$ cat src/rtl/writeback_unit.sv
// writeback_unit: register-file write-port producer.
// Arbitrates ALU and load results (load preferred, ALU guaranteed a slot
// every third contended cycle), extends load data, registers the write one
// cycle later, and tracks pending destinations for decode's hazard check.
//
// Handshake: a source's result is taken on a rising edge when its valid and
// ready are both high. Ready is combinational from the valids and the
// starvation counter; the winner always gets ready=1 because the write port
// never stalls. Data/rd presented while valid is low are ignored.
module writeback_unit #(
  parameter int BUS_DATA_WIDTH = 64
) (
  input  logic                      clk,
  input  logic                      reset,
  input  logic                      issue_valid,
  input  logic [4:0]                issue_rd,
  input  logic                      alu_valid,
  input  logic [4:0]                alu_rd,
  input  logic [BUS_DATA_WIDTH-1:0] alu_result,
  output logic                      alu_ready,
  input  logic                      ld_valid,
  input  logic [4:0]                ld_rd,
  input  logic [BUS_DATA_WIDTH-1:0] ld_data,
  input  logic [1:0]                ld_size,
  input  logic                      ld_unsigned,
  output logic                      ld_ready,
  output logic                      write_en,
  output logic [4:0]                addressC,
  output logic [BUS_DATA_WIDTH-1:0] writeBack,
  output logic [31:0]               busy
);

  localparam int W = BUS_DATA_WIDTH;

  // Counts consecutive contended cycles the load has won; at 2 the ALU wins.
  logic [1:0]   r_starve;
  logic         r_write_en;
  logic [4:0]   r_address;
  logic [W-1:0] r_write_data;
  logic [31:0]  r_busy;

  logic         w_alu_acc;
  logic         w_ld_acc;
  logic         w_acc;
  logic [4:0]   w_sel_rd;
  logic [W-1:0] w_sel_data;
  logic [W-1:0] w_ld_ext;
  logic         w_do_write;
  logic [31:0]  w_set_mask;
  logic [31:0]  w_clr_mask;

  // Grant selection: single requester wins outright; under contention the
  // load wins until the counter reaches 2, then the ALU gets one slot.
  always_comb begin
    alu_ready = 1'b0;
    ld_ready  = 1'b0;
    if (!reset) begin
      if (alu_valid && ld_valid) begin
        if (r_starve == 2'd2) alu_ready = 1'b1;
        else                  ld_ready  = 1'b1;
      end else begin
        alu_ready = alu_valid;
        ld_ready  = ld_valid;
      end
    end
  end

  assign w_alu_acc = alu_valid && alu_ready;
  assign w_ld_acc  = ld_valid && ld_ready;
  assign w_acc     = w_alu_acc || w_ld_acc;

  // Load extension: pick the low 8/16/32/64 bits, then zero/sign extend.
  always_comb begin
    w_ld_ext = ld_data;
    case (ld_size)
      2'd0: w_ld_ext = ld_unsigned ? {{(W-8){1'b0}}, ld_data[7:0]}
                                   : {{(W-8){ld_data[7]}}, ld_data[7:0]};
      2'd1: w_ld_ext = ld_unsigned ? {{(W-16){1'b0}}, ld_data[15:0]}
                                   : {{(W-16){ld_data[15]}}, ld_data[15:0]};
      2'd2: w_ld_ext = ld_unsigned ? {{(W-32){1'b0}}, ld_data[31:0]}
                                   : {{(W-32){ld_data[31]}}, ld_data[31:0]};
      default: w_ld_ext = ld_data;
    endcase
  end

  // Mux the accepted result; only one source can be accepted per cycle.
  always_comb begin
    w_sel_rd   = 5'd0;
    w_sel_data = '0;
    if (w_alu_acc) begin
      w_sel_rd   = alu_rd;
      w_sel_data = alu_result;
    end else if (w_ld_acc) begin
      w_sel_rd   = ld_rd;
      w_sel_data = w_ld_ext;
    end
  end

  // Writes to x0 are consumed but never reach the register file.
  assign w_do_write = w_acc && (w_sel_rd != 5'd0);

  // Scoreboard masks: set from issue, clear from accepted result; set wins.
  always_comb begin
    w_set_mask = 32'd0;
    w_clr_mask = 32'd0;
    if (issue_valid && issue_rd != 5'd0) w_set_mask[issue_rd] = 1'b1;
    if (w_do_write)                      w_clr_mask[w_sel_rd] = 1'b1;
  end

  // Starvation counter: counts only contended load wins, otherwise clears.
  always_ff @(posedge clk or posedge reset) begin
    if (reset) begin
      r_starve <= 2'd0;
    end else if (alu_valid && ld_valid && w_ld_acc) begin
      r_starve <= r_starve + 2'd1;
    end else begin
      r_starve <= 2'd0;
    end
  end

  // Registered write port: one-cycle strobe, address/data hold otherwise.
  always_ff @(posedge clk or posedge reset) begin
    if (reset) begin
      r_write_en   <= 1'b0;
      r_address    <= 5'd0;
      r_write_data <= '0;
    end else begin
      r_write_en <= w_do_write;
      if (w_do_write) begin
        r_address    <= w_sel_rd;
        r_write_data <= w_sel_data;
      end
    end
  end

  // Pending-destination bits; bit 0 is forced low by construction of masks.
  always_ff @(posedge clk or posedge reset) begin
    if (reset) begin
      r_busy <= 32'd0;
    end else begin
      r_busy <= ((r_busy & ~w_clr_mask) | w_set_mask) & 32'hFFFF_FFFE;
    end
  end

  assign write_en  = r_write_en;
  assign addressC  = r_address;
  assign writeBack = r_write_data;
  assign busy      = r_busy;

endmodule

$ cat config.mk
export PLATFORM = ihp-sg13g2
export DESIGN_NAME = writeback_unit
export DESIGN_NICKNAME = d
export VERILOG_FILES = /design/src/rtl/writeback_unit.sv
export SDC_FILE = /design/constraint.sdc
export NUM_CORES = 1
export LEC_CHECK = 0
export BUFFER_PORTS_ARGS = -buffer_cell sg13g2_buf_2
export CORE_MARGIN = 35
export CORE_UTILIZATION = 50
export DETAILED_ROUTE_END_ITERATION = 6
export GPL_TIMING_DRIVEN = 0
export HOLD_SLACK_MARGIN = 0.08
export PLACE_DENSITY = 0.88
export SLEW_MARGIN = 20
export SYNTH_ARGS = -nofsm -noshare
export SYNTH_HDL_FRONTEND = slang
export SYNTH_SLANG_ARGS = --single-unit
export TNS_END_PERCENT = 10
$ cat constraint.sdc
create_clock -name clk -period 2.4 [get_ports clk]
set_clock_uncertainty 0.1 [all_clocks]
set_input_delay 0.12 -clock clk [delete_from_list [all_inputs] [get_ports clk]]
set_output_delay 0.12 -clock clk [all_outputs]
set_load 0.005 [all_outputs]
==> qor.txt, run 1 <==
WL/cell = 38.0 um
Reg clk slew, reported paths = 0.03 ns
antenna cells = 0
status = complete, but fails checks
H-tree depth = 4
TritonCTS Buffers = 17
post-synthesis register bit count = 103
fin area = 16000 um2
area share of xor/xnor cells in the synthesized design = 0
post-route setup TNS = 0 ns
# rows = 36
Metal2 wire length = 20200 um
Tightest Hold Check Type = primary input to register
# resized after CTS = 0
routed wire length on Metal3 = 16700 um
max-slew violation count = 0
achievable frequency = 0.471 GHz
synthesized area = 10100 um2
Tightest Pin Transition = 0.352 ns
GPL Wtd Cong = 0.611
first-pass GRT wire length = 56300 um
FF-to-FF path depth = 11
largest family of logic cells by synthesized area = compound AO/OA/AOI/OAI gates
DR pass1 iterations = 4
Post-DP HPWL = 27300 um
vias in the first global route = 6658
CP arrival = 2.17 ns
Critical Path Start Type = primary input
Distinct cells, synth = 31
Min-Delay Path Depth = 4
final WL = 40400 um
kind of critical path = primary input to register
fin crit period = 2.12 ns
Final Hold Fails = 0
nets = 1206
cell area after placement = 12700 um2
core area = 19300 um2
RSZ-0062 raised after global routing = false
via count = 6886
crit end category = register
grt ovf = 0
Initial Util = 0.524
max-fanout violation count = 1
synthesized instance count = 585
clk sinks = 103
Via density = 6.48
synth warn = 1
Tot GR Track Use = 0.114
max cap viols = 0
pwr/cell area = 323 nW/um2
Die X = 212 um
full die area = 45000 um2
fraction of layout cells with a size suffix above 1 = 0.297
Synth-to-Final Area Change = 58.4%
post-synthesis compound-gate area fraction = 0.200
failing checks = max-fanout violations
register area = 5050 um2
setup bufs post-CTS = 0
Top Metal Used = Metal5
Routed Antenna Nets = 0
Initial DRC Count = 713
CTS Buffer Depth = 2
Leakage = 390 nW
Die H = 212 um
crit share post-route = 0.884
final setup fails = 0
Syn Nets = 736
root buf cell = buf_8
FILL cells = 639
# Taps = 0
Crit path required time = 2.45 ns
Seq/Total Area, Yosys = 0.500
initial antenna violation count = 0
multiplexer share of the synthesized area = 0.0630
crit path max fanout = 8
DRC viols = 0
# IOs = 255
Clk Latency, worst-skew pair = 0.29 ns
Metal4 wire len = 3500 um
synthesized area per cell = 17.2 um2
VDD IR max = 15400 uV
I/O Buffers = 248
CTS tree = built
largest net degree at the start of global routing = 17
simple-gate share of the synthesized area = 0.142
Final Power = 5.16 mW
Relative slew margins = 0.860
Multi-input gate area = 4090 um2
## through the flow
stage,utilization,worst slack [ns],cells,hold WS (ns)
floorplan,-,0.200,585,0.125
global placement,0.640,-0.506,833,0.172
detailed placement,0.660,0.791,885,0.178
CTS,0.829,0.383,1062,0.0847
global route,0.829,0.236,1062,0.101
finish,0.829,0.279,1062,0.110
## cell usage in the layout, fill, tap and decap left out
master | netlist | routed
buf_2 | 26 | 274
dlygate4sd3_1 | 0 | 151
dfrbpq_1 | 103 | 103
a22oi_1 | 88 | 88
o21ai_1 | 67 | 67
nand2_1 | 65 | 65
buf_1 | 8 | 60
mux2_1 | 35 | 35
nor2b_1 | 34 | 34
inv_1 | 21 | 30
a21oi_1 | 25 | 25
buf_16 | 4 | 20
nor2_1 | 18 | 18
a21o_1 | 17 | 17
buf_4 | 10 | 10
or2_1 | 10 | 10
nand2b_1 | 9 | 9
and2_1 | 9 | 9
buf_8 | 7 | 8
nand3_1 | 8 | 8
nor3_1 | 5 | 5
nand3b_1 | 5 | 5
nand4_1 | 2 | 2
inv_2 | 1 | 1
nor2b_2 | 1 | 1
or3_1 | 1 | 1
inv_16 | 1 | 1
and4_1 | 1 | 1
and3_1 | 1 | 1
a221oi_1 | 1 | 1
or4_1 | 1 | 1
tielo | 1 | 1
## logic make-up after synthesis
kind of cell,Yosys count
DFF,103
other,1
and+or+nand+nor,170
muxes,35
buffers and inverters,78
AOI/OAI and AO/OA,198
## worst max-delay path: stages
cell and delay [ns]:
dlygate4sd3_1 0.39, buf_2 0.10, nand3b_1 0.05, buf_4 0.10, and2_1 0.09, buf_4 0.10, buf_8 0.07, buf_1 0.17
buf_2 0.15, buf_1 0.21, a22oi_1 0.10, dlygate4sd3_1 0.40, o21ai_1 0.11
## timing repair
item / 4_1_cts / 5_1_grt
endpoints found under the hold margin: 93 / 0
setup endpoints to repair: 0 / 0
hold buffers: 151 / 0
## final timing paths
kind / start / end / slack (ns)
hold / removal: ld_data[31] / writeBack[31] / 0.11
min in group asynchronous: reset / write_en / 0.17
setup / recovery: alu_valid / writeBack[5] / 0.28
max in group asynchronous: reset / writeBack[18] / 1.12
setup reg to reg: r_starve[0] / writeBack[5] / 0.35
hold reg to reg: writeBack[0] / writeBack[0] / 0.19
## sequential cells by signal, summed over array words and instances (netlist names)
signal     flops
write_en       1
busy          31
r_starve       2
writeBack     64
addressC       5
## power breakdown
group          internal [mW]  switching [mW]
Clock                   1.01           0.528
Sequential              2.60          0.0883
Combinational          0.518           0.416
## synth_stat cells
cell type / instances / area share
dfrbpq_1: 103 / 0.50
a22oi_1: 88 / 0.095
o21ai_1: 67 / 0.060
nand2_1: 65 / 0.047
mux2_1: 35 / 0.063
nor2b_1: 34 / 0.031
buf_2: 26 / 0.023
a21oi_1: 25 / 0.022
inv_1: 21 / 0.011
nor2_1: 18 / 0.013
a21o_1: 17 / 0.021
buf_4: 10 / 0.014
or2_1: 10 / 0.0090
and2_1: 9 / 0.0081
nand2b_1: 9 / 0.0081
buf_1: 8 / 0.0058
nand3_1: 8 / 0.0072
buf_8: 7 / 0.016
nand3b_1: 5 / 0.0063
nor3_1: 5 / 0.0045
buf_16: 4 / 0.018
nand4_1: 2 / 0.0022
a221oi_1: 1 / 0.0014
and3_1: 1 / 0.0013
and4_1: 1 / 0.0014
inv_16: 1 / 0.0034
inv_2: 1 / 0.00072
nor2b_2: 1 / 0.0013
or3_1: 1 / 0.0013
or4_1: 1 / 0.0014
tielo: 1 / 0.00072
## per-layer routing
metal	track usage	vias to the layer above
Metal1	-	3105
Metal2	0.292	3299
Metal3	0.167	474
Metal4	0.0121	8
Metal5	0	-
## cell type report
type	instances	share of cell area
multi-input combinational	403	0.256
clock inverter	9	0.00307
inverter	23	0.00976
tie	1	0.000454
clock buffer	17	0.0469
timing repair buffer	451	0.319
buffer	55	0.0492
sequential	103	0.316
Power figures use the tool's default switching activity.
==> run 2, diff against run 1 <==
Settings changed: GPL_TIMING_DRIVEN 0 to unset, PLACE_DENSITY 0.88 to 0.82.
==> qor.txt, run 2 (synthesized netlist as in run 1, its figures left out) <==
status = complete, but fails checks
failing checks = max-fanout violations
VDD IR max = 13900 uV
I/O Buffers = 253
post-route setup TNS = 0 ns
H-tree depth = 4
kind of critical path = primary input to register
setup bufs post-CTS = 0
largest net degree at the start of global routing = 17
RSZ-0062 raised after global routing = false
core area = 19300 um2
# placed instances = 851
Synth-to-Final Area Change = 51.6%
worst reg2reg path startpoint = r_starve[0]
Final Hold Fails = 0
achievable frequency = 0.436 GHz
DR pass1 iterations = 5
grt ovf = 0
Clk Latency, worst-skew pair = 0.30 ns
max cap viols = 0
Leakage = 416 nW
Critical Path Start Type = primary input
Initial Util = 0.524
Crit path required time = 2.48 ns
fraction of layout cells with a size suffix above 1 = 0.269
root buf cell = buf_8
Metal4 wire len = 3930 um
Tightest Hold Check Type = primary input to register
nets = 1168
# Taps = 0
crit end category = register
final setup fails = 0
Tightest Pin Transition = 0.496 ns
Reg clk slew, reported paths = 0.03 ns
antenna cells = 0
Worst setup startpoint = alu_valid
FF-to-FF path depth = 12
first-pass GRT wire length = 53400 um
Largest register FFs = 64
CTS tree = built
initial antenna violation count = 0
routed wire length on Metal3 = 15900 um
Via density = 6.65
final WL = 38700 um
vias in the first global route = 6388
Metal2 wire length = 18800 um
Hold Path Sink = busy[27]
reg2reg end = writeBack[60]
fin crit period = 2.30 ns
max-slew violation count = 0
clk sinks = 103
CTS Buffer Depth = 2
CP arrival = 2.37 ns
full die area = 45000 um2
# IOs = 255
setup slack, reg-to-reg = 0.15 ns
# rows = 36
post-route insts no fill = 1024
Initial DRC Count = 681
crit path max fanout = 8
Post-DP HPWL = 26100 um
pwr/cell area = 332 nW/um2
Tot GR Track Use = 0.108
hold_sp = alu_rd[1]
DRC viols = 0
Die X = 212 um
Relative slew margins = 0.802
commonest non-fill, non-tap cell in the layout = buf_2
via count = 6805
Die H = 212 um
FILL cells = 694
Routed Antenna Nets = 0
GPL Wtd Cong = 0.628
crit share post-route = 0.956
Min-Delay Path Depth = 4
max-fanout violation count = 1
TritonCTS Buffers = 17
most frequent cells in the layout = buf_2, dlygate4sd3_1, dfrbpq_1
WL/cell = 37.8 um
## run 2: cell types whose count changed in the layout (fill, tap and decap cells not counted)
| cell | previous run | this run |
|---|---|---|
| dlygate4sd3_1 | 151 | 147 |
| buf_1 | 60 | 66 |
| buf_2 | 274 | 255 |
| buf_8 | 8 | 1 |
| buf_4 | 10 | 0 |
| buf_16 | 20 | 16 |
## run 2: how the worst max path moves through the flow
| stage | cells past startpoint | end | slack, ns |
|---|---|---|---|
| after global placement | 12 | writeBack[55] | 0.65 |
| after CTS | 14 | writeBack[57] | 0.15 |
| after detailed placement | 11 | writeBack[57] | 0.57 |
| after global routing | 14 | writeBack[60] | 0.02 |
| final | 14 | writeBack[60] | 0.10 |
| after floorplan | 1 | addressC[0] | 0.20 |
## run 2: per-layer routing
metal | up-vias | part of all wire | global-route usage
Metal1 | 3017 | - | -
Metal2 | 3259 | 0.49 | 0.277
Metal3 | 524 | 0.41 | 0.157
Metal4 | 5 | 0.10 | 0.0131
Metal5 | - | 0.0010 | 0
## run 2: metrics by stage
step / instance area (um2) / hold WS, ns / setup slack [ns] / power (mW) / util
4_1_cts: 15300 / 0.0874 / 0.146 / 5.04 / 0.793
3_5_place_dp: 12100 / 0.172 / 0.568 / 3.38 / 0.627
5_1_grt: 15300 / 0.123 / 0.0182 / 5.23 / 0.794
3_3_place_gp: 12100 / 0.163 / 0.650 / 3.35 / 0.627
2_1_floorplan: 10100 / 0.125 / 0.200 / 3.02 / -
6_report: 15300 / 0.114 / 0.105 / 5.08 / 0.794
## run 2: area by class of cell
class	instances	area, um2	area share
clock buffers	17	749	0.0490
multi-input cells	403	4090	0.268
tie cells	1	7.26	0.000475
inverters	23	156	0.0102
clock inverters	9	49.0	0.00320
flip-flops and latches	103	5050	0.330
repair buffers	468	5190	0.340
## run 2: power by group
part / internal, mW / switching (mW)
sequential: 2.60 / 0.0908
combinational: 0.463 / 0.400
clock: 1.01 / 0.518
## run 2: critical path, stage by stage
cell and delay [ns]:
dlygate4sd3_1 0.37, buf_2 0.10, nand2b_1 0.06, a21o_1 0.14, inv_2 0.08, buf_1 0.17, buf_1 0.17, buf_2 0.16
buf_1 0.16, buf_2 0.16, a22oi_1 0.10, dlygate4sd3_1 0.42, nand2_1 0.06, mux2_1 0.09
## run 2: repair_timing
action | CTS | global route
endpoints found under the setup margin | 0 | 8
hold endpoints to repair | 95 | 1
gates resized for setup | 0 | 2
hold buffers | 146 | 1
